This run uses the ASAP7 PDK with modified .lib files. The gates' delay, capacitance and power values were changed, so the results differ from those of the original ASAP7. The other PDK files (.lef, .gds, wire RC) are unchanged.

`src/rtl/fft_loader_pkg.sv`:
```
// Shared constants and FSM state encoding for the fft_loader feeder.
package fft_loader_pkg;

  localparam int FFT_LOGN = 3;
  localparam int FFT_N    = 1 << FFT_LOGN;
  localparam int FFT_DW   = 128;
  localparam int FFT_AW   = 32;

  typedef enum logic [2:0] {
    IDLE = 3'd0,
    LOAD = 3'd1,
    KICK = 3'd2,
    ARM  = 3'd3,
    RUN  = 3'd4
  } state_e;

endpackage

```
`src/rtl/fft_loader_bit_reverse.sv`:
```
// Combinational bit-order reversal used to permute sample addresses.
module bit_reverse #(
  parameter int W = 3
) (
  input  logic [W-1:0] in_bits,
  output logic [W-1:0] out_bits
);

  always_comb begin
    out_bits = '0;
    for (int i = 0; i < W; i++) begin
      out_bits[i] = in_bits[W-1-i];
    end
  end

endmodule

```
`src/rtl/fft_loader.sv`:
```
// Loads one N-sample frame into the fft core memory, kicks the core, waits for completion.
// Optional FFT_LOADER_BITREV_EN: loader writes in bit-reversed address order itself.
module fft_loader
  import fft_loader_pkg::*;
#(
  parameter int LOGN = FFT_LOGN,
  parameter int DW   = FFT_DW,
  parameter int AW   = FFT_AW
) (
  input  logic          clk,
  input  logic          rst,
  input  logic          start,
  input  logic          in_valid,
  output logic          in_ready,
  input  logic [DW-1:0] in_data,
  input  logic          fft_busy,
  output logic          fft_sig,
  output logic          fft_we,
  output logic          fft_rev,
  output logic [AW-1:0] fft_addr,
  output logic [DW-1:0] fft_din,
  output logic          loading,
  output logic          frame_done
);

  localparam int N = 1 << LOGN;
  localparam logic [LOGN:0] LAST = (LOGN + 1)'(N - 1);

  state_e        state_q, state_d;
  logic [LOGN:0] count_q, count_d;
  logic          in_ready_q, in_ready_d;
  logic          fft_sig_q, fft_sig_d;
  logic          fft_we_q, fft_we_d;
  logic          fft_rev_q, fft_rev_d;
  logic [AW-1:0] fft_addr_q, fft_addr_d;
  logic [DW-1:0] fft_din_q, fft_din_d;
  logic          loading_q, loading_d;
  logic          frame_done_q, frame_done_d;
  logic [LOGN-1:0] addr_idx;

`ifdef FFT_LOADER_BITREV_EN
  bit_reverse #(.W(LOGN)) u_bit_reverse (
    .in_bits  (count_q[LOGN-1:0]),
    .out_bits (addr_idx)
  );
`else
  assign addr_idx = count_q[LOGN-1:0];
`endif

  always_comb begin
    state_d      = state_q;
    count_d      = count_q;
    fft_sig_d    = 1'b0;
    fft_we_d     = 1'b0;
    fft_addr_d   = fft_addr_q;
    fft_din_d    = fft_din_q;
    frame_done_d = 1'b0;

    case (state_q)
      IDLE: begin
        if (start) begin
          state_d = LOAD;
          count_d = '0;
        end
      end
      LOAD: begin
        if (in_valid && in_ready_q) begin
          fft_we_d   = 1'b1;
          fft_addr_d = AW'(addr_idx);
          fft_din_d  = in_data;
          count_d    = count_q + 1'b1;
          if (count_q == LAST) begin
            state_d = KICK;
          end
        end
      end
      KICK: begin
        fft_sig_d = 1'b1;
        state_d   = ARM;
      end
      ARM: begin
        if (fft_busy) begin
          state_d = RUN;
        end
      end
      RUN: begin
        if (!fft_busy) begin
          frame_done_d = 1'b1;
          state_d      = IDLE;
        end
      end
      default: state_d = IDLE;
    endcase

    // Ready/loading are registered off the next state so they line up with LOAD exactly.
    in_ready_d = (state_d == LOAD);
    loading_d  = (state_d == LOAD);
`ifdef FFT_LOADER_BITREV_EN
    fft_rev_d  = 1'b0;
`else
    fft_rev_d  = fft_we_d;
`endif
  end

  always_ff @(posedge clk) begin
    if (rst) begin
      state_q      <= IDLE;
      count_q      <= '0;
      in_ready_q   <= 1'b0;
      fft_sig_q    <= 1'b0;
      fft_we_q     <= 1'b0;
      fft_rev_q    <= 1'b0;
      fft_addr_q   <= '0;
      fft_din_q    <= '0;
      loading_q    <= 1'b0;
      frame_done_q <= 1'b0;
    end else begin
      state_q      <= state_d;
      count_q      <= count_d;
      in_ready_q   <= in_ready_d;
      fft_sig_q    <= fft_sig_d;
      fft_we_q     <= fft_we_d;
      fft_rev_q    <= fft_rev_d;
      fft_addr_q   <= fft_addr_d;
      fft_din_q    <= fft_din_d;
      loading_q    <= loading_d;
      frame_done_q <= frame_done_d;
    end
  end

  assign in_ready   = in_ready_q;
  assign fft_sig    = fft_sig_q;
  assign fft_we     = fft_we_q;
  assign fft_rev    = fft_rev_q;
  assign fft_addr   = fft_addr_q;
  assign fft_din    = fft_din_q;
  assign loading    = loading_q;
  assign frame_done = frame_done_q;

endmodule

```
`config.mk`:
```
export PLATFORM = asap7
export DESIGN_NAME = fft_loader
export DESIGN_NICKNAME = d
export VERILOG_FILES = /design/src/rtl/fft_loader_pkg.sv /design/src/rtl/fft_loader_bit_reverse.sv /design/src/rtl/fft_loader.sv
export SDC_FILE = /design/constraint.sdc
export NUM_CORES = 1
export LEC_CHECK = 0
export ABC_AREA = 0
export BUFFER_PORTS_ARGS = -buffer_cell BUFx4_ASAP7_75t_R
export CAP_MARGIN = 20
export CORE_MARGIN = 1
export CORE_UTILIZATION = 51
export CORNER = WC
export CTS_CLUSTER_DIAMETER = 30
export DETAILED_ROUTE_END_ITERATION = 12
export MAX_ROUTING_LAYER = M5
export PLACE_DENSITY_LB_ADDON = 0.2
export SETUP_SLACK_MARGIN = 50.0
export SYNTH_ARGS = -nofsm -noshare
export SYNTH_HDL_FRONTEND = slang
export SYNTH_SLANG_ARGS = --single-unit
export TNS_END_PERCENT = 1
export WC_NLDM_LIB_FILES = /design/modified/asap7sc7p5t_AO_RVT_SS_nldm_211120.lib /design/modified/asap7sc7p5t_INVBUF_RVT_SS_nldm_220122.lib /design/modified/asap7sc7p5t_OA_RVT_SS_nldm_211120.lib /design/modified/asap7sc7p5t_SIMPLE_RVT_SS_nldm_211120.lib /design/modified/asap7sc7p5t_SEQ_RVT_SS_nldm_220123.lib
```
`constraint.sdc`:
```
# times in ps, capacitances in fF
create_clock -name clk -period 1080 [get_ports clk]
set_clock_uncertainty 20 [all_clocks]
set_input_delay 54 -clock clk [delete_from_list [all_inputs] [get_ports clk]]
set_output_delay 54 -clock clk [all_outputs]
set_load 10 [all_outputs]
```
`asap7_excerpts/config.mk`:
```
# Excerpt of asap7/config.mk
# A value set with ?= is a default, which the design's own settings replace.
export DONT_USE_CELLS          = *x1p*_ASAP7* *xp*_ASAP7*
export DONT_USE_CELLS          += SDF* ICG*
export PLACE_DENSITY ?= 0.60
export MIN_ROUTING_LAYER       ?= M2
export MIN_CLK_ROUTING_LAYER   ?= M4
export MAX_ROUTING_LAYER       ?= M7
```
`asap7_excerpts/tech.lef`:
```
# Excerpt of asap7/lef/asap7_tech_1x_201209.lef
LAYER M1
  TYPE ROUTING ;
  DIRECTION VERTICAL ;
  PITCH 0.036 ;
  WIDTH 0.018 ;
END M1
LAYER M2
  TYPE ROUTING ;
  DIRECTION HORIZONTAL ;
  WIDTH 0.018 ;
  PITCH 0.045 0.036 ;
END M2
LAYER M3
  TYPE ROUTING ;
  DIRECTION VERTICAL ;
  PITCH 0.036 ;
  WIDTH 0.018 ;
END M3
LAYER M4
  TYPE ROUTING ;
  DIRECTION HORIZONTAL ;
  PITCH 0.048 ;
  WIDTH 0.024 ;
END M4
LAYER M5
  TYPE ROUTING ;
  DIRECTION VERTICAL ;
  PITCH 0.048 ;
  WIDTH 0.024 ;
END M5
LAYER M6
  TYPE ROUTING ;
  DIRECTION HORIZONTAL ;
  PITCH 0.064 ;
  WIDTH 0.032 ;
END M6
LAYER M7
  TYPE ROUTING ;
  DIRECTION VERTICAL ;
  PITCH 0.064 ;
  WIDTH 0.032 ;
  TYPE ROUTING ;
  DIRECTION VERTICAL ;
END M7
# Excerpt of asap7/lef/asap7sc7p5t_28_R_1x_220121a.lef
SITE asap7sc7p5t
  CLASS CORE ;
  SIZE 0.054 BY 0.270 ;
END asap7sc7p5t
```
`asap7_excerpts/setRC.tcl`:
```
# Excerpt of asap7/setRC.tcl
# Resistance in kohm and capacitance in fF, per um of wire. Final timing uses extracted values instead.
set_layer_rc -layer M2 -resistance 4.62311E-02 -capacitance 1.84542E-01
set_layer_rc -layer M3 -resistance 3.63251E-02 -capacitance 1.53955E-01
set_layer_rc -layer M4 -resistance 2.03083E-02 -capacitance 1.89434E-01
set_layer_rc -layer M5 -resistance 1.93005E-02 -capacitance 1.71593E-01
set_layer_rc -layer M6 -resistance 1.18619E-02 -capacitance 1.76146E-01
set_layer_rc -layer M7 -resistance 1.25311E-02 -capacitance 1.47030E-01
set_wire_rc -signal -resistance 3.23151E-02 -capacitance 1.73323E-01
set_wire_rc -clock -resistance 5.13971E-02 -capacitance 1.44549E-01
```
`asap7_excerpts/modified/cells.lib`:
```
/* modified .lib (not the original values) */
/* Excerpt of the modified library that the flow read. It holds, for a selection of cell families,
   the type with the most total area after synthesis (run 1). It also covers part of the worst setup
   path after layout (run 1). Some of that path's arcs have their delay table, with only the index
   points near the path's slews and loads. Of an arc's conditions, only those that set its delay on
   the path are kept. The other tables are samples, cut to their first index points. All files have
   the units and conditions of the first. Everything else is left out. */
/* /design/modified/asap7sc7p5t_AO_RVT_SS_nldm_211120.lib (modified) */
library (asap7sc7p5t_AO_RVT_SS_nldm_211120) {
  delay_model : table_lookup;
  capacitive_load_unit (1,ff);
  leakage_power_unit : "1pW";
  time_unit : "1ps";
  voltage_unit : "1V";
  nom_voltage : 0.63;
  lu_table_template (delay_template_7x7_x1) {
    variable_1 : input_net_transition;
    variable_2 : total_output_net_capacitance;
  }
  cell (AO21x1_ASAP7_75t_R) {
    area : 0.08748;
    leakage_power () {
      value : 1499.84;
    }
    pin (Y) {
      direction : output;
      function : "(A1 * A2) + (B)";
      timing () {
        related_pin : "A1";
        timing_sense : positive_unate;
        timing_type : combinational;
        cell_rise (delay_template_7x7_x1) {
          index_1 ("5, 10, 20");
          index_2 ("0.72, 1.44");
          values ( \
            "35.5691, 43.1379", \
            "37.3893, 44.9626", \
            "40.9097, 48.4336" \
          );
        }
      }
    }
    pin (A1) {
      direction : input;
      capacitance : 0.43733;
    }
    pin (A2) {
      direction : input;
      capacitance : 0.449014;
    }
    pin (B) {
      direction : input;
      capacitance : 0.44977;
    }
  }
}
/* /design/modified/asap7sc7p5t_INVBUF_RVT_SS_nldm_220122.lib (modified) */
library (asap7sc7p5t_INVBUF_RVT_SS_nldm_211120) {
  lu_table_template (delay_template_7x7_x1) {
    variable_1 : input_net_transition;
    variable_2 : total_output_net_capacitance;
  }
  cell (BUFx16f_ASAP7_75t_R) {
    area : 0.32076;
    pin (Y) {
      direction : output;
      function : "A";
      timing () {
        related_pin : "A";
        timing_sense : positive_unate;
        timing_type : combinational;
        cell_fall (delay_template_7x7_x1) {
          index_1 ("40, 80, 160, 320");
          index_2 ("11.52, 23.04, 46.08");
          values ( \
            "83.7206, 93.6668, 110.353", \
            "106.709, 117.189, 134.259", \
            "137.713, 148.704, 166.79", \
            "177.26, 189.964, 209.524" \
          );
        }
      }
    }
    pin (A) {
      direction : input;
      capacitance : 1.89329;
    }
  }
  cell (BUFx6f_ASAP7_75t_R) {
    area : 0.1458;
    leakage_power () {
      value : 4469.59;
    }
    pin (Y) {
      direction : output;
      function : "A";
      timing () {
        related_pin : "A";
        timing_sense : positive_unate;
        timing_type : combinational;
        cell_fall (delay_template_7x7_x1) {
          index_1 ("40, 80");
          index_2 ("2.88, 5.76, 11.52");
          values ( \
            "69.95, 76.6286, 87.6359", \
            "89.8086, 96.9892, 108.653" \
          );
        }
      }
    }
    pin (A) {
      direction : input;
      capacitance : 0.973739;
    }
  }
  cell (INVx1_ASAP7_75t_R) {
    area : 0.04374;
    leakage_power () {
      value : 438.438;
    }
    pin (Y) {
      direction : output;
      function : "!A";
      timing () {
        related_pin : "A";
        timing_sense : negative_unate;
        timing_type : combinational;
        cell_rise (delay_template_7x7_x1) {
          index_1 ("5, 10");
          index_2 ("0.72, 1.44");
          values ( \
            "10.2341, 15.062", \
            "12.0567, 16.9179" \
          );
        }
      }
    }
    pin (A) {
      direction : input;
      capacitance : 0.439862;
    }
  }
}
/* /design/modified/asap7sc7p5t_OA_RVT_SS_nldm_211120.lib (modified) */
library (asap7sc7p5t_OA_RVT_SS_nldm_211120) {
  lu_table_template (delay_template_7x7_x1) {
    variable_1 : input_net_transition;
    variable_2 : total_output_net_capacitance;
  }
  power_lut_template (power_template_7x7_x1) {
    variable_1 : input_transition_time;
    variable_2 : total_output_net_capacitance;
  }
  cell (OA211x2_ASAP7_75t_R) {
    area : 0.11664;
    leakage_power () {
      value : 2536.53;
    }
    pin (Y) {
      direction : output;
      function : "(A1 * B * C) + (A2 * B * C)";
      timing () {
        related_pin : "B";
        timing_sense : positive_unate;
        timing_type : combinational;
        when : "(A1 * A2 * C)";
        cell_fall (delay_template_7x7_x1) {
          index_1 ("20, 40");
          index_2 ("1.44, 2.88");
          values ( \
            "107.083, 118.657", \
            "120.148, 131.715" \
          );
        }
      }
      internal_power () {
        related_pin : "C";
        when : "(!A1 * A2 * B)";
        rise_power (power_template_7x7_x1) {
          index_1 ("5, 10");
          index_2 ("1.44, 2.88, 5.76");
          values ( \
            "0.0922906, 0.0947091, 0.0981478", \
            "0.0918566, 0.0942822, 0.097753" \
          );
        }
      }
    }
    pin (A1) {
      direction : input;
      capacitance : 0.457043;
    }
    pin (A2) {
      direction : input;
      capacitance : 0.486217;
    }
    pin (B) {
      direction : input;
      capacitance : 0.368591;
    }
    pin (C) {
      direction : input;
      capacitance : 0.378908;
    }
  }
}
/* /design/modified/asap7sc7p5t_SIMPLE_RVT_SS_nldm_211120.lib (modified) */
library (asap7sc7p5t_SIMPLE_RVT_SS_nldm_211120) {
  lu_table_template (delay_template_7x7_x1) {
    variable_1 : input_net_transition;
    variable_2 : total_output_net_capacitance;
  }
  power_lut_template (power_template_7x7_x1) {
    variable_1 : input_transition_time;
    variable_2 : total_output_net_capacitance;
  }
  cell (AND4x1_ASAP7_75t_R) {
    area : 0.10206;
    leakage_power () {
      value : 1231.23;
    }
    pin (Y) {
      direction : output;
      function : "(A * B * C * D)";
      timing () {
        related_pin : "A";
        timing_sense : positive_unate;
        timing_type : combinational;
        cell_rise (delay_template_7x7_x1) {
          index_1 ("5, 10, 20");
          index_2 ("0.72, 1.44");
          values ( \
            "76.4063, 89.1095", \
            "78.4313, 91.0894", \
            "83.0078, 95.6769" \
          );
        }
      }
    }
    pin (A) {
      direction : input;
      capacitance : 0.564122;
    }
    pin (B) {
      direction : input;
      capacitance : 0.52116;
    }
    pin (C) {
      direction : input;
      capacitance : 0.517455;
    }
    pin (D) {
      direction : input;
      capacitance : 0.537011;
    }
  }
  cell (NAND2x1_ASAP7_75t_R) {
    area : 0.08748;
    leakage_power () {
      value : 1050.5;
    }
    pin (Y) {
      direction : output;
      function : "(!A) + (!B)";
    }
    pin (A) {
      direction : input;
      capacitance : 0.887903;
    }
    pin (B) {
      direction : input;
      capacitance : 0.887466;
    }
  }
  cell (NAND2x2_ASAP7_75t_R) {
    area : 0.1458;
    pin (Y) {
      direction : output;
      function : "(!A) + (!B)";
      timing () {
        related_pin : "A";
        timing_sense : negative_unate;
        timing_type : combinational;
        cell_fall (delay_template_7x7_x1) {
          index_1 ("80, 160");
          index_2 ("2.88, 5.76");
          values ( \
            "48.0644, 63.3023", \
            "61.323, 81.5748" \
          );
        }
      }
    }
    pin (A) {
      direction : input;
      capacitance : 1.71957;
    }
    pin (B) {
      direction : input;
      capacitance : 1.83451;
    }
  }
  cell (NOR2x1_ASAP7_75t_R) {
    area : 0.08748;
    leakage_power () {
      value : 1582.46;
    }
    pin (Y) {
      direction : output;
      function : "(!A * !B)";
      timing () {
        related_pin : "A";
        timing_sense : negative_unate;
        timing_type : combinational;
        cell_rise (delay_template_7x7_x1) {
          index_1 ("5, 10, 20");
          index_2 ("0.72, 1.44");
          values ( \
            "14.9208, 19.8964", \
            "16.6672, 21.6797", \
            "19.6904, 24.7403" \
          );
        }
      }
    }
    pin (A) {
      direction : input;
      capacitance : 0.789772;
    }
    pin (B) {
      direction : input;
      capacitance : 0.802749;
    }
  }
  cell (OR2x2_ASAP7_75t_R) {
    area : 0.08748;
    leakage_power () {
      value : 1912.36;
    }
    pin (Y) {
      direction : output;
      function : "(A) + (B)";
      timing () {
        related_pin : "B";
        timing_sense : positive_unate;
        timing_type : combinational;
        cell_fall (delay_template_7x7_x1) {
          index_1 ("40, 80, 160");
          index_2 ("1.44, 2.88");
          values ( \
            "68.9054, 76.8505", \
            "84.045, 92.3458", \
            "104.055, 112.824" \
          );
        }
      }
      internal_power () {
        related_pin : "B";
        rise_power (power_template_7x7_x1) {
          index_1 ("5, 10");
          index_2 ("1.44, 2.88");
          values ( \
            "0.114125, 0.119376", \
            "0.112631, 0.117603" \
          );
        }
      }
    }
    pin (A) {
      direction : input;
      capacitance : 0.331124;
    }
    pin (B) {
      direction : input;
      capacitance : 0.340775;
    }
  }
  cell (OR4x1_ASAP7_75t_R) {
    area : 0.10206;
    pin (Y) {
      direction : output;
      function : "(A) + (B) + (C) + (D)";
      timing () {
        related_pin : "D";
        timing_sense : positive_unate;
        timing_type : combinational;
        cell_fall (delay_template_7x7_x1) {
          index_1 ("40, 80");
          index_2 ("1.44, 2.88");
          values ( \
            "105.902, 121.336", \
            "114.413, 129.903" \
          );
        }
      }
    }
    pin (A) {
      direction : input;
      capacitance : 0.387792;
    }
    pin (B) {
      direction : input;
      capacitance : 0.356916;
    }
    pin (C) {
      direction : input;
      capacitance : 0.354097;
    }
    pin (D) {
      direction : input;
      capacitance : 0.367462;
    }
  }
  cell (TIELOx1_ASAP7_75t_R) {
    area : 0.04374;
    leakage_power () {
      value : 1.55519;
    }
    pin (L) {
      direction : output;
      function : "0";
    }
  }
}
/* /design/modified/asap7sc7p5t_SEQ_RVT_SS_nldm_220123.lib (modified) */
library (asap7sc7p5t_SEQ_RVT_SS_nldm_220123) {
  lu_table_template (delay_template_7x7) {
    variable_1 : input_net_transition;
    variable_2 : total_output_net_capacitance;
  }
  power_lut_template (passive_power_template_7x1) {
    variable_1 : input_transition_time;
  }
  cell (DFFHQNx1_ASAP7_75t_R) {
    area : 0.2916;
    leakage_power () {
      value : 2455.63;
    }
    pin (QN) {
      direction : output;
      function : "IQN";
      timing () {
        related_pin : "CLK";
        timing_sense : non_unate;
        timing_type : rising_edge;
        cell_rise (delay_template_7x7) {
          index_1 ("40, 80");
          index_2 ("2.88, 5.76");
          values ( \
            "149.958, 181.204", \
            "165.295, 196.544" \
          );
        }
      }
    }
    pin (CLK) {
      direction : input;
      capacitance : 0.455571;
      internal_power () {
        when : "(!D * !QN)";
        fall_power (passive_power_template_7x1) {
          index_1 ("5, 10, 20");
          values ( \
            "0.397146, 0.395295, 0.39169" \
          );
        }
      }
    }
    pin (D) {
      direction : input;
      capacitance : 0.535221;
    }
    ff (IQN,IQNN) {
      clocked_on : "CLK";
      next_state : "!D";
    }
  }
}
```
The following results are with the modified .lib, not the original.
After elaboration in Yosys (flattened, before gate mapping)
Cells that the tools add are included.
Widths: inputs -> output; s select.
- bits of input ports: 133
- output and inout port bits: 166
- register bits: 142
- $add $sub $neg: 1
- bitwise operators: 2
- mux-type cells: 12
- reduce and logical (&&, ||, !) cells: 7
- eq/ne operators: 8
- operator list (operator ; count):
    $mux 3 ; 5
    $pmux 3 s5 ; 1
    $mux 4 ; 2
    $pmux 4 s2 ; 1
    $eq 3x1->1 const B ; 2
    $eq 3x2->1 const B ; 2
    $add 4x1->4 const B ; 1
    $eq 4x3->1 const B ; 1
    $ne 2x2->1 const B ; 2
    $reduce_or 2->1 ; 2
    $eq 3x3->1 const B ; 1
    $logic_not 3->1 ; 1
    $mux 1 ; 3
    $reduce_and 3->1 ; 1
    $not 1->1 ; 2
    $reduce_and 2->1 ; 1
    $reduce_bool 2->1 ; 1
    $logic_and 1x1->1 ; 1

Logic depth before layout (Yosys ltp)
Gate-level depths: netlist (run 1).
- word-level depth: 5
- depth in mapped cells: 8
- mapped depth without buffers: 4

Worst setup path before layout (run 1)
OpenSTA, ideal clock, no wires.
- kind: register to register
- from: reg, netlist name loading
- to: reg fft_din_q[31], in the netlist fft_din[31]
- path buffers: 3
- arrival: 741.3 ps
- stages on the path, launching flop included: 7
- path slack: 275.0 ps
- cells stage by stage: DFFHQNx1 -> INVx1 -> AND5x2 -> BUFx3 -> BUFx3 -> OA211x2 -> BUFx6f
- RTL lines (item ; RTL line ; source):
    to (signal assigned) ; fft_loader.sv:125 ; fft_din_q <= fft_din_d;
    to (decl) ; fft_loader.sv:36 ; logic [DW-1:0] fft_din_q, fft_din_d;

Worst setup path in the final report (run 1)
- from: reg state_q[2]
- to: reg fft_din_q[91], in the netlist fft_din[91]
- cells in the longest elaborated chain, start to end: 2
- ends and longest elaborated chain (item ; RTL line ; source):
    from (decl) ; fft_loader.sv:29 ; state_e state_q, state_d;
    from (signal assigned) ; fft_loader.sv:118 ; state_q <= state_d;
    $eq 3x1->1 ; fft_loader.sv:59 ; case (state_q)
    $reduce_and 2->1 (no source line) ; -- ;
No other way between the ends.
A chain may end at the register's enable or synchronous reset.

Cells and area after synthesis (run 1), for the excerpt's cell types
- cells by type (cell ; count ; area (um^2)):
    DFFHQNx1 ; 142 ; 41.407
    OA211x2 ; 134 ; 15.630
    OR2x2 ; 127 ; 11.110
    BUFx6f ; 71 ; 10.352
    INVx1 ; 143 ; 6.255
    NOR2x1 ; 7 ; 0.612
    NAND2x1 ; 5 ; 0.437
    AND4x1 ; 3 ; 0.306
    AO21x1 ; 3 ; 0.262
    NAND2x2 ; 1 ; 0.146
    OR4x1 ; 1 ; 0.102
    TIELOx1 ; 1 ; 0.044
    other types (12) ; 158 ; 13.938
    all cells ; 796 ; 100.602

Slew, load and delay along the final worst setup path (run 1)
Loads are pin plus wire capacitance. Wire resistance can move a delay away from a plain table lookup.
- kind: register to register
- launch clock arrival: 255.5 ps
- arcs (cell ; pins ; edge in and out ; input wire delay (ps) ; slew at the input (ps) ; load capacitance (fF) ; arc delay (ps) ; arrival at the output (ps)):
    DFFHQNx1 ; CLK -> QN ; rise -> rise ; 0.0 ; 50.6 ; 5.11 ; 178.1 ; 433.6
    NAND2x2 ; A -> Y ; rise -> fall ; 0.2 ; 135.0 ; 3.22 ; 59.3 ; 493.1
    OR4x1 ; D -> Y ; fall -> fall ; 0.2 ; 75.4 ; 1.93 ; 118.6 ; 611.9
    BUFx6f ; A -> Y ; fall -> fall ; 0.1 ; 57.8 ; 9.54 ; 92.1 ; 704.1
    BUFx16f ; A -> Y ; fall -> fall ; 1.2 ; 51.0 ; 25.78 ; 95.1 ; 800.4
    BUFx16f ; A -> Y ; fall -> fall ; 17.9 ; 82.1 ; 19.51 ; 111.8 ; 930.0
    OR2x2 ; B -> Y ; fall -> fall ; 8.6 ; 61.4 ; 0.55 ; 71.9 ; 1010.6
    OA211x2 ; B -> Y ; fall -> fall ; 0.0 ; 22.2 ; 0.78 ; 103.2 ; 1113.8
- arrival: 1113.9 ps
- required time: 1303.3 ps
- path slack: 189.5 ps

The following results are with the modified .lib, not the original.
==> report_table.html, run 1 <==
<table>
<tr><th>Metric</th><th>Value</th></tr>
<tr><th colspan="2">Run status</th></tr>
<tr><td>Run status</td><td>completed</td></tr>
<tr><th colspan="2">Setup path</th></tr>
<tr><td>Worst Setup Start Kind</td><td>register</td></tr>
<tr><td>Launching instance or port of the critical path</td><td>state_q[2]</td></tr>
<tr><td>Arrival time at the worst endpoint</td><td>between 1000 and 1500 ps</td></tr>
<tr><td>CP endpoint kind</td><td>register</td></tr>
<tr><td>Largest fanout on the critical path</td><td>between 40 and 50</td></tr>
<tr><td>Req. time, crit path</td><td>1303 ps</td></tr>
<tr><td>CP Class</td><td>register to register</td></tr>
<tr><td>Startpoint of the worst register-to-register path</td><td>state_q[2]</td></tr>
<tr><th colspan="2">Clock network</th></tr>
<tr><td>CTS tree</td><td>built</td></tr>
<tr><td>Buffer levels on the longest clock path</td><td>2</td></tr>
<tr><td>Postcts setup bufs</td><td>0</td></tr>
<tr><td>Hold-fix buffer count after cts</td><td>206</td></tr>
<tr><td>Count of cells resized by post-cts repair</td><td>0</td></tr>
<tr><td>CTS HTree Levels</td><td>4</td></tr>
<tr><td>Clock transition at path regs</td><td>approximately 51 ps</td></tr>
<tr><td>Clock buffer count from CTS</td><td>17</td></tr>
<tr><td>Root Buffer</td><td>BUFx4_ASAP7_75t_R</td></tr>
<tr><td>Clock net sink count</td><td>142</td></tr>
<tr><td>Clock insertion delay at the later pin of the skew report</td><td>about 260 ps</td></tr>
<tr><th colspan="2">Pwr</th></tr>
<tr><td>Comb power frac</td><td>around a fifth</td></tr>
<tr><td>Internal Pwr Total</td><td>~0.00018 W</td></tr>
<tr><td>Sequential share of power</td><td>42.0%</td></tr>
<tr><td>Power share of the clock group</td><td>38.1%</td></tr>
<tr><td>Total power of the final layout</td><td>0.000270 W</td></tr>
<tr><td>Static leakage</td><td>roughly 1900 nW</td></tr>
<tr><td>Sw Share</td><td>30.9%</td></tr>
<tr><td>Net load switching power</td><td>roughly 0.000083 W</td></tr>
<tr><td>Largest voltage drop on the vdd net</td><td>between 0.9 and 1 mV</td></tr>
<tr><td>P per Cell Area</td><td>between 1500 and 2000 mW/mm²</td></tr>
<tr><th colspan="2">Detailed routing</th></tr>
<tr><td>M2 layer wirelength in the final routing</td><td>802 µm</td></tr>
<tr><td>Total length of routed M3 wires</td><td>1050 µm</td></tr>
<tr><td>DR iter-0 viols</td><td>134</td></tr>
<tr><td>Total number of vias</td><td>7541</td></tr>
<tr><td>Total Wirelength</td><td>2240 µm</td></tr>
<tr><td>Uppermost signal routing layer after detailed routing</td><td>M5</td></tr>
<tr><td>Average via count per standard cell</td><td>5.82</td></tr>
<tr><td>WL/cell</td><td>1.73 µm</td></tr>
<tr><td>Detailed-router iteration count before antenna repair</td><td>4</td></tr>
<tr><td>Count of nets left with antenna violations after detail routing</td><td>0</td></tr>
<tr><td>M4 wire length</td><td>roughly 250 µm</td></tr>
<tr><td># DRC</td><td>0</td></tr>
<tr><th colspan="2">Global routing</th></tr>
<tr><td>Pin count of the biggest net entering global routing</td><td>97</td></tr>
<tr><td>Tot GR Track Use</td><td>13.2%</td></tr>
<tr><td>Number of global-route vias before repair</td><td>7126</td></tr>
<tr><td>Wire length of the first global-routing pass</td><td>3420 µm</td></tr>
<tr><td>Leftover overflow at the end of global routing</td><td>0</td></tr>
<tr><th colspan="2">Die</th></tr>
<tr><td>Overall die area</td><td>around 260 µm²</td></tr>
<tr><td>Area of the core</td><td>193 µm²</td></tr>
<tr><td>Effective utilization at floorplan</td><td>52.2%</td></tr>
<tr><td>Site Rows</td><td>51</td></tr>
<tr><td>Y dimension of the die</td><td>16.0 µm</td></tr>
<tr><td>Width of the die</td><td>16.0 µm</td></tr>
<tr><td># IOs</td><td>299</td></tr>
<tr><th colspan="2">Final layout</th></tr>
<tr><td>Number of antenna diodes</td><td>0</td></tr>
<tr><td>Finished Layout Cells</td><td>between 1000 and 1500</td></tr>
<tr><td>Fill cell total of the finished layout</td><td>904</td></tr>
<tr><td>Area Growth Syn to Fin</td><td>36.7%</td></tr>
<tr><td>Number of nets in the layout</td><td>approximately 1300</td></tr>
<tr><td>Final core utilization</td><td>71.4%</td></tr>
<tr><td>Post-layout instance area</td><td>138 µm²</td></tr>
<tr><td>Share of final-layout standard cells stronger than drive strength 1</td><td>70.9%</td></tr>
<tr><th colspan="2">Yosys</th></tr>
<tr><td>Synth Warn #</td><td>1</td></tr>
<tr><td>Number of flip-flops and latches in the synthesized netlist</td><td>142</td></tr>
<tr><td>Most used DFF post-synth</td><td>DFFHQNx1_ASAP7_75t_R</td></tr>
<tr><td>Synth cell types</td><td>24</td></tr>
<tr><td>Yosys top cell area share</td><td>41.2%</td></tr>
<tr><td>Cell types with the highest counts after synthesis</td><td>INVx1_ASAP7_75t_R (143), DFFHQNx1_ASAP7_75t_R (142), OA211x2_ASAP7_75t_R (134)</td></tr>
<tr><td>Post-Synthesis Mean Instance Area</td><td>0.126 µm²</td></tr>
<tr><td>Yosys top cell by area</td><td>DFFHQNx1_ASAP7_75t_R</td></tr>
<tr><td>Fraction of registers with async set or reset after synthesis</td><td>0%</td></tr>
<tr><td>Leading cell type by number of instances after synthesis</td><td>INVx1_ASAP7_75t_R</td></tr>
<tr><td>Synthesized instance count</td><td>796</td></tr>
<tr><td>Post-synth design cell area</td><td>101 µm²</td></tr>
<tr><td>Sequential-to-total area share from yosys stat</td><td>41.2%</td></tr>
<tr><td>Cells taking the most area after synthesis</td><td>DFFHQNx1_ASAP7_75t_R (41%), OA211x2_ASAP7_75t_R (16%), OR2x2_ASAP7_75t_R (11%), BUFx6f_ASAP7_75t_R (10%), BUFx2_ASAP7_75t_R (8.8%)</td></tr>
<tr><th colspan="2">Run</th></tr>
<tr><td># Max-Cap Violations</td><td>0</td></tr>
<tr><th colspan="2">STA</th></tr>
<tr><td>Max Freq</td><td>1120 MHz</td></tr>
<tr><td>Pins over their slew limit</td><td>0</td></tr>
<tr><td>Final TNS setup</td><td>0 ps</td></tr>
<tr><td>Final hold violations</td><td>0</td></tr>
<tr><td>Transition time of the tightest slew-check pin</td><td>265 ps</td></tr>
<tr><td>Setup repair after global routing missed its margin</td><td>no</td></tr>
<tr><td>Final Critical Period</td><td>around 900 ps</td></tr>
<tr><td>Crit share post-route</td><td>82.5%</td></tr>
<tr><td>Headroom to the max-slew limit</td><td>17.1%</td></tr>
<tr><td>Setup-failing EPs final</td><td>0</td></tr>
<tr><th colspan="2">Placement</th></tr>
<tr><td>Count of buffers from port buffering</td><td>269</td></tr>
<tr><td>Post-DP HPWL</td><td>1420 µm</td></tr>
<tr><td>RD Place Congestion</td><td>between 0.5 and 0.6</td></tr>
<tr><td>Post-detailed-placement cell area</td><td>111 µm²</td></tr>
<tr><td>Placed Cells incl. Taps</td><td>992</td></tr>
<tr><th colspan="2">Min path</th></tr>
<tr><td>Min-delay worst type</td><td>input port to register</td></tr>
<tr><td>Startpoint of the lowest-slack hold path</td><td>rst</td></tr>
</table>
final timing paths:
path	end	slack (ps)	cells past startpoint
worst max-delay path	fft_din[91]	189	7
worst min register to register	fft_din[67]	164	2
worst min-delay path	count_q[1]	5	4
worst max register to register	fft_din[91]	189	7
layout make-up:
| cell class | instances | area (µm²) | area share [%] |
|---|---|---|---|
| Tie cell | 29 | 1.27 | 0.922 |
| Clock inverter | 10 | 1.68 | 1.22 |
| Timing Repair Buffer | 547 | 48.6 | 35.3 |
| Clock buffer | 22 | 4.56 | 3.32 |
| Sequential cell | 142 | 41.4 | 30.1 |
| Tap cell | 102 | 2.97 | 2.16 |
| Multi-Input combinational cell | 300 | 30.8 | 22.4 |
| Inverter | 143 | 6.28 | 4.57 |
cells in the final DEF, fill, tap and decap left out, types with 3 or more instances in the layout:
| cell | Yosys | routed |
|---|---|---|
| BUFx4_ASAP7_75t_R | 0 | 270 |
| BUFx2_ASAP7_75t_R | 122 | 269 |
| INVx1_ASAP7_75t_R | 143 | 142 |
| DFFHQNx1_ASAP7_75t_R | 142 | 142 |
| OA211x2_ASAP7_75t_R | 134 | 134 |
| OR2x2_ASAP7_75t_R | 127 | 127 |
| TIELOx1_ASAP7_75t_R | 1 | 29 |
| BUFx10_ASAP7_75t_R | 0 | 16 |
| NOR2x1_ASAP7_75t_R | 7 | 7 |
| BUFx6f_ASAP7_75t_R | 71 | 6 |
| NAND2x1_ASAP7_75t_R | 5 | 5 |
| OR3x1_ASAP7_75t_R | 5 | 5 |
| INVx3_ASAP7_75t_R | 0 | 4 |
| BUFx12f_ASAP7_75t_R | 8 | 4 |
| INVx6_ASAP7_75t_R | 0 | 4 |
| AO21x1_ASAP7_75t_R | 3 | 3 |
| AND2x2_ASAP7_75t_R | 3 | 3 |
| AND4x1_ASAP7_75t_R | 3 | 3 |
| AND3x1_ASAP7_75t_R | 3 | 3 |
cells by family after synthesis:
| group | after synthesis | synth area share (%) |
|---|---|---|
| buffers and inverters | 353 | 28.2 |
| other | 1 | 0.0435 |
| AOI/OAI and AO/OA | 142 | 16.5 |
| DFF | 142 | 41.2 |
| and+or+nand+nor | 158 | 14.1 |
sequential cells by signal, summed over array words and instances, names as in the netlist:
| name | cells |
|---|---|
| frame_done | 1 |
| count_q | 4 |
| fft_rev | 1 |
| fft_sig | 1 |
| fft_addr | 3 |
| state_q | 3 |
| loading | 1 |
| fft_din | 128 |
critical path: stages (launching register included):
cell                  delay (ps)
DFFHQNx1_ASAP7_75t_R         178
NAND2x2_ASAP7_75t_R           59
OR4x1_ASAP7_75t_R            119
BUFx6f_ASAP7_75t_R            92
BUFx16f_ASAP7_75t_R           95
BUFx16f_ASAP7_75t_R          112
OR2x2_ASAP7_75t_R             72
OA211x2_ASAP7_75t_R          103
power groups by stage:
stage,clock [W],sequential [W],combinational (W)
global route,0.000109,0.000114,0.0000557
CTS,0.000105,0.000113,0.0000509
detailed placement,0,0.000118,0.0000435
global placement,0,0.000118,0.0000434
finish,0.000103,0.000113,0.0000536
floorplan,0,0.000118,0.0000370
stage by stage:
step	hold WS [ps]	worst slack, ps
after floorplan	86.0	275
after global placement	114	308
after detailed placement	114	302
after CTS	-66.4	282
after global routing	2.43	162
final	5.37	189
per-layer routing:
metal | global-route usage (%) | up-vias
M7 | - | -
M4 | 5.17 | 187
M6 | - | 0
M5 | 4.29 | 0
M3 | 19.2 | 507
M1 | - | 3088
M2 | 21.2 | 3759
No activity file was read; power rests on OpenSTA's default activity.
==> run 2: changes to the inputs <==
==> constraint.sdc (replaced) <==
# times in ps, capacitances in fF
create_clock -name clk -period 917 [get_ports clk]
set_clock_uncertainty 20 [all_clocks]
set_input_delay 45.85 -clock clk [delete_from_list [all_inputs] [get_ports clk]]
set_output_delay 45.85 -clock clk [all_outputs]
set_load 10 [all_outputs]
The following results are with the modified .lib, not the original.
==> run 2 against run 1 <==
  * Global-route usage fell by 0.13 points
  * Total power rose by 17%
  * First-iteration DRC count rose by 27%
  * Final area fell by 0.37%
  * Fmax rose by 14%
  * Combinational power rose by 18%
  * Via count rose by 0.49%
  * Sequential share of layout area rose by 0.11 points
==> report_table.html, run 2 (synthesis gave the netlist of run 1 again) <==
<table>
<tr><th>Metric</th><th>Value</th></tr>
<tr><th colspan="2">Pwr</th></tr>
<tr><td>Internal Pwr Total</td><td>0.000216 W</td></tr>
<tr><td>Sequential share of power</td><td>42.2%</td></tr>
<tr><td>Comb power frac</td><td>19.9%</td></tr>
<tr><td>Power share of the clock group</td><td>37.8%</td></tr>
<tr><td>P per Cell Area</td><td>2300 mW/mm²</td></tr>
<tr><td>Net load switching power</td><td>0.0000982 W</td></tr>
<tr><td>Largest voltage drop on the vdd net</td><td>0.948 mV</td></tr>
<tr><td>Sw Share</td><td>31.1%</td></tr>
<tr><td>Static leakage</td><td>1850 nW</td></tr>
<tr><td>Total power of the final layout</td><td>0.000316 W</td></tr>
<tr><th colspan="2">STA</th></tr>
<tr><td>Final Critical Period</td><td>783 ps</td></tr>
<tr><td>Final TNS setup</td><td>0 ps</td></tr>
<tr><td>Transition time of the tightest slew-check pin</td><td>approximately 260 ps</td></tr>
<tr><td>Final hold violations</td><td>0</td></tr>
<tr><td>Crit share post-route</td><td>between 80% and 90%</td></tr>
<tr><td>Pins over their slew limit</td><td>0</td></tr>
<tr><td>Setup-failing EPs final</td><td>0</td></tr>
<tr><td>Max Freq</td><td>1280 MHz</td></tr>
<tr><td>Worst hold slack across all endpoints</td><td>16.0 ps</td></tr>
<tr><td>Headroom to the max-slew limit</td><td>18.5%</td></tr>
<tr><td>Setup repair after global routing missed its margin</td><td>no</td></tr>
<tr><th colspan="2">Final layout</th></tr>
<tr><td>Number of nets in the layout</td><td>1313</td></tr>
<tr><td>Number of antenna diodes</td><td>0</td></tr>
<tr><td>Post-layout instance area</td><td>137 µm²</td></tr>
<tr><td>Finished Layout Cells</td><td>1295</td></tr>
<tr><td>Flip-flop and latch area</td><td>41.4 µm²</td></tr>
<tr><td>Number of flip-flops under the largest register name</td><td>roughly 130</td></tr>
<tr><td>Area used by multi-input combinational logic</td><td>30.8 µm²</td></tr>
<tr><td>Highest-count cells in the layout ignoring fill and taps</td><td>BUFx4_ASAP7_75t_R (271), BUFx2_ASAP7_75t_R (271), INVx1_ASAP7_75t_R (142), DFFHQNx1_ASAP7_75t_R (142), OA211x2_ASAP7_75t_R (134)</td></tr>
<tr><td>Fill cell total of the finished layout</td><td>roughly 850</td></tr>
<tr><td>Share of final-layout standard cells stronger than drive strength 1</td><td>70.9%</td></tr>
<tr><td>Area Growth Syn to Fin</td><td>36.2%</td></tr>
<tr><th colspan="2">Die</th></tr>
<tr><td>Site Rows</td><td>51</td></tr>
<tr><td>Effective utilization at floorplan</td><td>52.2%</td></tr>
<tr><td>Width of the die</td><td>16.0 µm</td></tr>
<tr><td>Overall die area</td><td>~260 µm²</td></tr>
<tr><td>Y dimension of the die</td><td>16.0 µm</td></tr>
<tr><td>Area of the core</td><td>approximately 190 µm²</td></tr>
<tr><td># IOs</td><td>around 300</td></tr>
<tr><th colspan="2">Placement</th></tr>
<tr><td>RD Place Congestion</td><td>0.567</td></tr>
<tr><td>Placed Cells incl. Taps</td><td>992</td></tr>
<tr><td>Count of buffers from port buffering</td><td>about 270</td></tr>
<tr><td>Post-DP HPWL</td><td>1380 µm</td></tr>
<tr><td>Post-detailed-placement cell area</td><td>111 µm²</td></tr>
<tr><th colspan="2">Clock network</th></tr>
<tr><td>CTS HTree Levels</td><td>4</td></tr>
<tr><td>CTS tree</td><td>built</td></tr>
<tr><td>Clock buffer count from CTS</td><td>17</td></tr>
<tr><td>Clock net sink count</td><td>142</td></tr>
<tr><td>Count of cells resized by post-cts repair</td><td>0</td></tr>
<tr><td>Postcts setup bufs</td><td>0</td></tr>
<tr><td>Clock insertion delay at the later pin of the skew report</td><td>256 ps</td></tr>
<tr><td>Hold-fix buffer count after cts</td><td>207</td></tr>
<tr><td>Clock transition at path regs</td><td>51 ps</td></tr>
<tr><td>Root Buffer</td><td>BUFx4_ASAP7_75t_R</td></tr>
<tr><td>Buffer levels on the longest clock path</td><td>2</td></tr>
<tr><th colspan="2">Detailed routing</th></tr>
<tr><td>Total number of vias</td><td>7578</td></tr>
<tr><td>WL/cell</td><td>1.73 µm</td></tr>
<tr><td>Total length of routed M3 wires</td><td>1070 µm</td></tr>
<tr><td>M2 layer wirelength in the final routing</td><td>793 µm</td></tr>
<tr><td># DRC</td><td>0</td></tr>
<tr><td>Uppermost signal routing layer after detailed routing</td><td>M5</td></tr>
<tr><td>M4 wire length</td><td>238 µm</td></tr>
<tr><td>Total Wirelength</td><td>2240 µm</td></tr>
<tr><td>Detailed-router iteration count before antenna repair</td><td>3</td></tr>
<tr><td>DR iter-0 viols</td><td>170</td></tr>
<tr><td>Count of nets left with antenna violations after detail routing</td><td>0</td></tr>
<tr><td>Average via count per standard cell</td><td>5.85</td></tr>
<tr><th colspan="2">Setup path</th></tr>
<tr><td>Largest fanout on the critical path</td><td>67</td></tr>
<tr><td>Slowest Stage Delay on Critical Path</td><td>176 ps</td></tr>
<tr><td>CP Class</td><td>register to register</td></tr>
<tr><td>Cell with the largest stage delay on the worst path</td><td>DFFHQNx1_ASAP7_75t_R</td></tr>
<tr><td>CP endpoint kind</td><td>register</td></tr>
<tr><td>Crit path buf inv count</td><td>2</td></tr>
<tr><td>Arrival time at the worst endpoint</td><td>982 ps</td></tr>
<tr><td>Worst Setup Start Kind</td><td>register</td></tr>
<tr><td>Worst path cell trace</td><td>NAND2x2, OR4x1, BUFx6f, NAND2x1, OA211x2, BUFx2</td></tr>
<tr><td>Req. time, crit path</td><td>1116 ps</td></tr>
<tr><td>Register-to-Register Setup Slack</td><td>~130 ps</td></tr>
<tr><td>Worst path top cell family by delay</td><td>simple AND/OR/NAND/NOR gates</td></tr>
<tr><th colspan="2">Global routing</th></tr>
<tr><td>Number of global-route vias before repair</td><td>6935</td></tr>
<tr><td>Wire length of the first global-routing pass</td><td>3350 µm</td></tr>
<tr><td>Leftover overflow at the end of global routing</td><td>0</td></tr>
<tr><td>Pin count of the biggest net entering global routing</td><td>86</td></tr>
<tr><td>Tot GR Track Use</td><td>between 10% and 20%</td></tr>
<tr><th colspan="2">Run</th></tr>
<tr><td># Max-Cap Violations</td><td>0</td></tr>
<tr><th colspan="2">Min path</th></tr>
<tr><td>Min-delay worst type</td><td>input port to register</td></tr>
<tr><th colspan="2">Run status</th></tr>
<tr><td>Run status</td><td>completed</td></tr>
</table>
[run 2: changes by cell type in the layout (fill, tap and decap cells not counted), sizes merged]
cell / change
CKINVDC: +1
INV: -1
[run 2: area by class of cell]
| cell class | count | area share (%) |
|---|---|---|
| inverters | 143 | 4.59 |
| repair buffers | 547 | 35.1 |
| multi-input cells | 300 | 22.4 |
| tie cells | 29 | 0.926 |
| well taps | 102 | 2.17 |
| clock inverters | 10 | 1.37 |
| clock buffers | 22 | 3.21 |
| flip-flops and latches | 142 | 30.2 |
[run 2: worst paths after layout]
kind / from / to / cells after the start
setup reg to reg: state_q[2] / fft_din[99] / 6
hold reg to reg: state_q[2] / fft_sig / 1
setup / recovery: state_q[2] / fft_din[99] / 6
hold / removal: start / count_q[1] / 7
[run 2: per-stage QoR]
step	setup slack, ps	utilization, %
after floorplan	112	-
after global placement	197	57.6
after detailed placement	192	57.6
after CTS	146	68.7
after global routing	110	71.2
final	134	71.2
[run 2: per-layer routing]
metal  up-vias  global-route usage (%)
M7           -                       -
M6           0                       -
M5           0                    4.88
M4         185                    4.60
M3         516                    18.9
M2        3789                    21.0
M1        3088                       -
[run 2: worst min-delay path, cell delays in order]
cell                 delay [ps]
BUFx2_ASAP7_75t_R            39
BUFx4_ASAP7_75t_R            68
BUFx2_ASAP7_75t_R            55
NAND2x1_ASAP7_75t_R          25
NOR2x1_ASAP7_75t_R           25
INVx1_ASAP7_75t_R            21
AND4x1_ASAP7_75t_R           52
[run 2: power by group through the flow]
stage / sequential, W / combinational [W] / clock, W
2_1_floorplan: 0.000139 / 0.0000434 / 0
4_1_cts: 0.000133 / 0.0000598 / 0.000122
5_1_grt: 0.000134 / 0.0000654 / 0.000126
6_report: 0.000133 / 0.0000630 / 0.000119
3_3_place_gp: 0.000139 / 0.0000511 / 0
3_5_place_dp: 0.000139 / 0.0000511 / 0
==> run 3: changes to the inputs <==
==> constraint.sdc (replaced) <==
# times in ps, capacitances in fF
create_clock -name clk -period 856 [get_ports clk]
set_clock_uncertainty 20 [all_clocks]
set_input_delay 42.8 -clock clk [delete_from_list [all_inputs] [get_ports clk]]
set_output_delay 42.8 -clock clk [all_outputs]
set_load 10 [all_outputs]
The following results are with the modified .lib, not the original.
==> run 3 against run 2 <==
  * Hold slack got worse by 3.0 ps
  * Clock power is 8% higher
  * Sequential power grew 8%
  * Critical path depth unchanged
  * Final area rose by 0.73%
  * Register-to-register slack got worse by 71 ps
  * Fmax fell by 1.2%
  * Total power increased by 7.5%
  * Critical path type unchanged
  * Largest power group unchanged
  * Highest routed layer unchanged
==> report_table.html, run 3 (synthesis gave the netlist of run 1 again) <==
<table>
<tr><th>Metric</th><th>Value</th></tr>
<tr><th colspan="2">Pwr</th></tr>
<tr><td>Largest voltage drop on the vdd net</td><td>~1.2 mV</td></tr>
<tr><td>Total power of the final layout</td><td>between 0.0003 and 0.0004 W</td></tr>
<tr><td>P per Cell Area</td><td>2460 mW/mm²</td></tr>
<tr><td>Static leakage</td><td>1850 nW</td></tr>
<tr><th colspan="2">Final layout</th></tr>
<tr><td>Post-layout instance area</td><td>138 µm²</td></tr>
<tr><td>Area Growth Syn to Fin</td><td>37.2%</td></tr>
<tr><td>Highest-count cells in the layout ignoring fill and taps</td><td>BUFx2_ASAP7_75t_R (273), BUFx4_ASAP7_75t_R (270), INVx1_ASAP7_75t_R (142), DFFHQNx1_ASAP7_75t_R (142), OA211x2_ASAP7_75t_R (134)</td></tr>
<tr><td>Finished Layout Cells</td><td>1297</td></tr>
<tr><td>Number of nets in the layout</td><td>1315</td></tr>
<tr><td>Fill cell total of the finished layout</td><td>894</td></tr>
<tr><td>Commonest non-fill, non-tap cell in the layout</td><td>BUFx2_ASAP7_75t_R</td></tr>
<tr><td>Share of final-layout standard cells stronger than drive strength 1</td><td>about 71%</td></tr>
<tr><td>Number of flip-flops under the largest register name</td><td>128</td></tr>
<tr><td>Number of antenna diodes</td><td>0</td></tr>
<tr><th colspan="2">Die</th></tr>
<tr><td>Effective utilization at floorplan</td><td>between 50% and 60%</td></tr>
<tr><td>Y dimension of the die</td><td>16.0 µm</td></tr>
<tr><td>Area of the core</td><td>193 µm²</td></tr>
<tr><td>Overall die area</td><td>257 µm²</td></tr>
<tr><td>Width of the die</td><td>roughly 16 µm</td></tr>
<tr><td>Site Rows</td><td>51</td></tr>
<tr><td># IOs</td><td>299</td></tr>
<tr><th colspan="2">Clock network</th></tr>
<tr><td>Buffer levels on the longest clock path</td><td>2</td></tr>
<tr><td>CTS HTree Levels</td><td>4</td></tr>
<tr><td>Clock buffer count from CTS</td><td>17</td></tr>
<tr><td>Root Buffer</td><td>BUFx4_ASAP7_75t_R</td></tr>
<tr><td>Count of cells resized by post-cts repair</td><td>0</td></tr>
<tr><td>Clock transition at path regs</td><td>around 51 ps</td></tr>
<tr><td>CTS tree</td><td>built</td></tr>
<tr><td>Clock insertion delay at the later pin of the skew report</td><td>approximately 250 ps</td></tr>
<tr><td>Clock net sink count</td><td>142</td></tr>
<tr><th colspan="2">STA</th></tr>
<tr><td>Headroom to the max-slew limit</td><td>15.0%</td></tr>
<tr><td>Crit share post-route</td><td>92.6%</td></tr>
<tr><td>Setup-failing EPs final</td><td>0</td></tr>
<tr><td>Final TNS setup</td><td>0 ps</td></tr>
<tr><td>Max Freq</td><td>between 1000 and 1500 MHz</td></tr>
<tr><td>Setup slack of the critical path after layout</td><td>63.5 ps</td></tr>
<tr><td>Final Critical Period</td><td>roughly 790 ps</td></tr>
<tr><td>Setup repair after global routing missed its margin</td><td>no</td></tr>
<tr><td>Transition time of the tightest slew-check pin</td><td>272 ps</td></tr>
<tr><td>Final hold violations</td><td>0</td></tr>
<tr><td>Pins over their slew limit</td><td>0</td></tr>
<tr><th colspan="2">Global routing</th></tr>
<tr><td>Leftover overflow at the end of global routing</td><td>0</td></tr>
<tr><td>Tot GR Track Use</td><td>13.1%</td></tr>
<tr><td>Pin count of the biggest net entering global routing</td><td>74</td></tr>
<tr><td>Number of global-route vias before repair</td><td>between 7000 and 8000</td></tr>
<tr><td>Wire length of the first global-routing pass</td><td>3400 µm</td></tr>
<tr><th colspan="2">Placement</th></tr>
<tr><td>Worst slack at placement</td><td>130 ps</td></tr>
<tr><td>Post-detailed-placement cell area</td><td>roughly 110 µm²</td></tr>
<tr><td>Placed Cells incl. Taps</td><td>992</td></tr>
<tr><td>RD Place Congestion</td><td>0.568</td></tr>
<tr><td>Post-DP HPWL</td><td>~1400 µm</td></tr>
<tr><td>Count of buffers from port buffering</td><td>269</td></tr>
<tr><th colspan="2">Min path</th></tr>
<tr><td>Startpoint of the lowest-slack hold path</td><td>start</td></tr>
<tr><td>Worst hold path depth</td><td>7</td></tr>
<tr><td>Worst Hold Path EP</td><td>count_q[1]</td></tr>
<tr><td>Min-delay worst type</td><td>input port to register</td></tr>
<tr><th colspan="2">Setup path</th></tr>
<tr><td>Req. time, crit path</td><td>1054 ps</td></tr>
<tr><td>Capture point of the worst reg-to-reg path</td><td>fft_din[99]</td></tr>
<tr><td>Startpoint of the worst register-to-register path</td><td>state_q[2]</td></tr>
<tr><td>Worst Setup Start Kind</td><td>register</td></tr>
<tr><td>Number of cells on the worst reg-to-reg path</td><td>6</td></tr>
<tr><td>CP endpoint kind</td><td>register</td></tr>
<tr><td>Arrival time at the worst endpoint</td><td>between 900 and 1000 ps</td></tr>
<tr><td>CP Class</td><td>register to register</td></tr>
<tr><td>Largest fanout on the critical path</td><td>67</td></tr>
<tr><td>Register-to-Register Setup Slack</td><td>64 ps</td></tr>
<tr><th colspan="2">Detailed routing</th></tr>
<tr><td>Total number of vias</td><td>7608</td></tr>
<tr><td>Average via count per standard cell</td><td>between 5 and 6</td></tr>
<tr><td>DR iter-0 viols</td><td>189</td></tr>
<tr><td>Total Wirelength</td><td>2250 µm</td></tr>
<tr><td>WL/cell</td><td>1.73 µm</td></tr>
<tr><td># DRC</td><td>0</td></tr>
<tr><td>Count of nets left with antenna violations after detail routing</td><td>0</td></tr>
<tr><td>Detailed-router iteration count before antenna repair</td><td>4</td></tr>
<tr><th colspan="2">Run</th></tr>
<tr><td># Max-Cap Violations</td><td>0</td></tr>
<tr><th colspan="2">Run status</th></tr>
<tr><td>Run status</td><td>completed</td></tr>
</table>
==> run 3: cell count changes in the layout (fill, tap and decap cells not counted) <==
cell                      previous run  this run
BUFx12f_ASAP7_75t_R                  3         2
BUFx2_ASAP7_75t_R                  271       273
BUFx3_ASAP7_75t_R                    3         2
BUFx4_ASAP7_75t_R                  271       270
BUFx6f_ASAP7_75t_R                   5         6
CKINVDCx5p33_ASAP7_75t_R             2         4
CKINVDCx6p67_ASAP7_75t_R             1         2
CKINVDCx8_ASAP7_75t_R                1         2
INVx3_ASAP7_75t_R                    4         2
==> run 3: cell type report <==
type	count	area, µm²	share of cell area, %
inverter	143	6.28	4.55
sequential	142	41.4	30.0
tap	102	2.97	2.15
tie	29	1.27	0.919
clock inverter	12	3.05	2.21
multi-input combinational	300	30.8	22.3
clock buffer	20	4.04	2.93
timing repair buffer	549	48.3	35.0
==> run 3: what timing repair did <==
action / 4_1_cts / 5_1_grt
setup buffers: 0 / 0
hold buffers: 206 / 67
endpoints found under the hold margin: 137 / 34
==> run 3: stage by stage <==
step | utilization (%) | hold WS, ps
2_1_floorplan | - | 74.8
3_3_place_gp | 57.7 | 102
3_5_place_dp | 57.7 | 102
4_1_cts | 69.1 | -78.0
5_1_grt | 71.7 | 8.30
6_report | 71.7 | 13.0
==> run 3: how the worst max path moves through the flow <==
stage / from / end / slack (ps) / cells after the start
final: state_q[2] / fft_din[99] / 64 / 6
after global routing: state_q[2] / fft_din[99] / 57 / 6
after CTS: state_q[2] / fft_din[99] / 80 / 6
after detailed placement: state_q[2] / fft_din[59] / 130 / 3
after global placement: state_q[2] / fft_din[72] / 135 / 3
after floorplan: loading / fft_din[31] / 51 / 6
==> run 3: worst max-delay path, stage by stage, from the launching register on <==
cell                  delay (ps)
DFFHQNx1_ASAP7_75t_R         178
NAND2x2_ASAP7_75t_R           63
OR4x1_ASAP7_75t_R            122
BUFx6f_ASAP7_75t_R           130
NAND2x1_ASAP7_75t_R           63
OA211x2_ASAP7_75t_R           95
BUFx2_ASAP7_75t_R             68
==> run 3: power breakdown <==
group          switching, W  total [W]  leakage (nW)  internal (W)
clock             0.0000669   0.000129          81.9     0.0000619
sequential       0.00000114   0.000143           284      0.000141
combinational     0.0000402  0.0000675          1490     0.0000259
==> run 3: per-layer routing <==
layer / track usage, % / up-vias / part of all wire, % / wire length (µm)
M7: - / - / 0 / 0
M6: - / 0 / 0 / 0
M5: 5.46 / 0 / 6.9 / 154
M4: 4.45 / 182 / 9.9 / 222
M3: 18.5 / 487 / 47 / 1050
M2: 21.6 / 3847 / 37 / 821
M1: - / 3092 / - / -
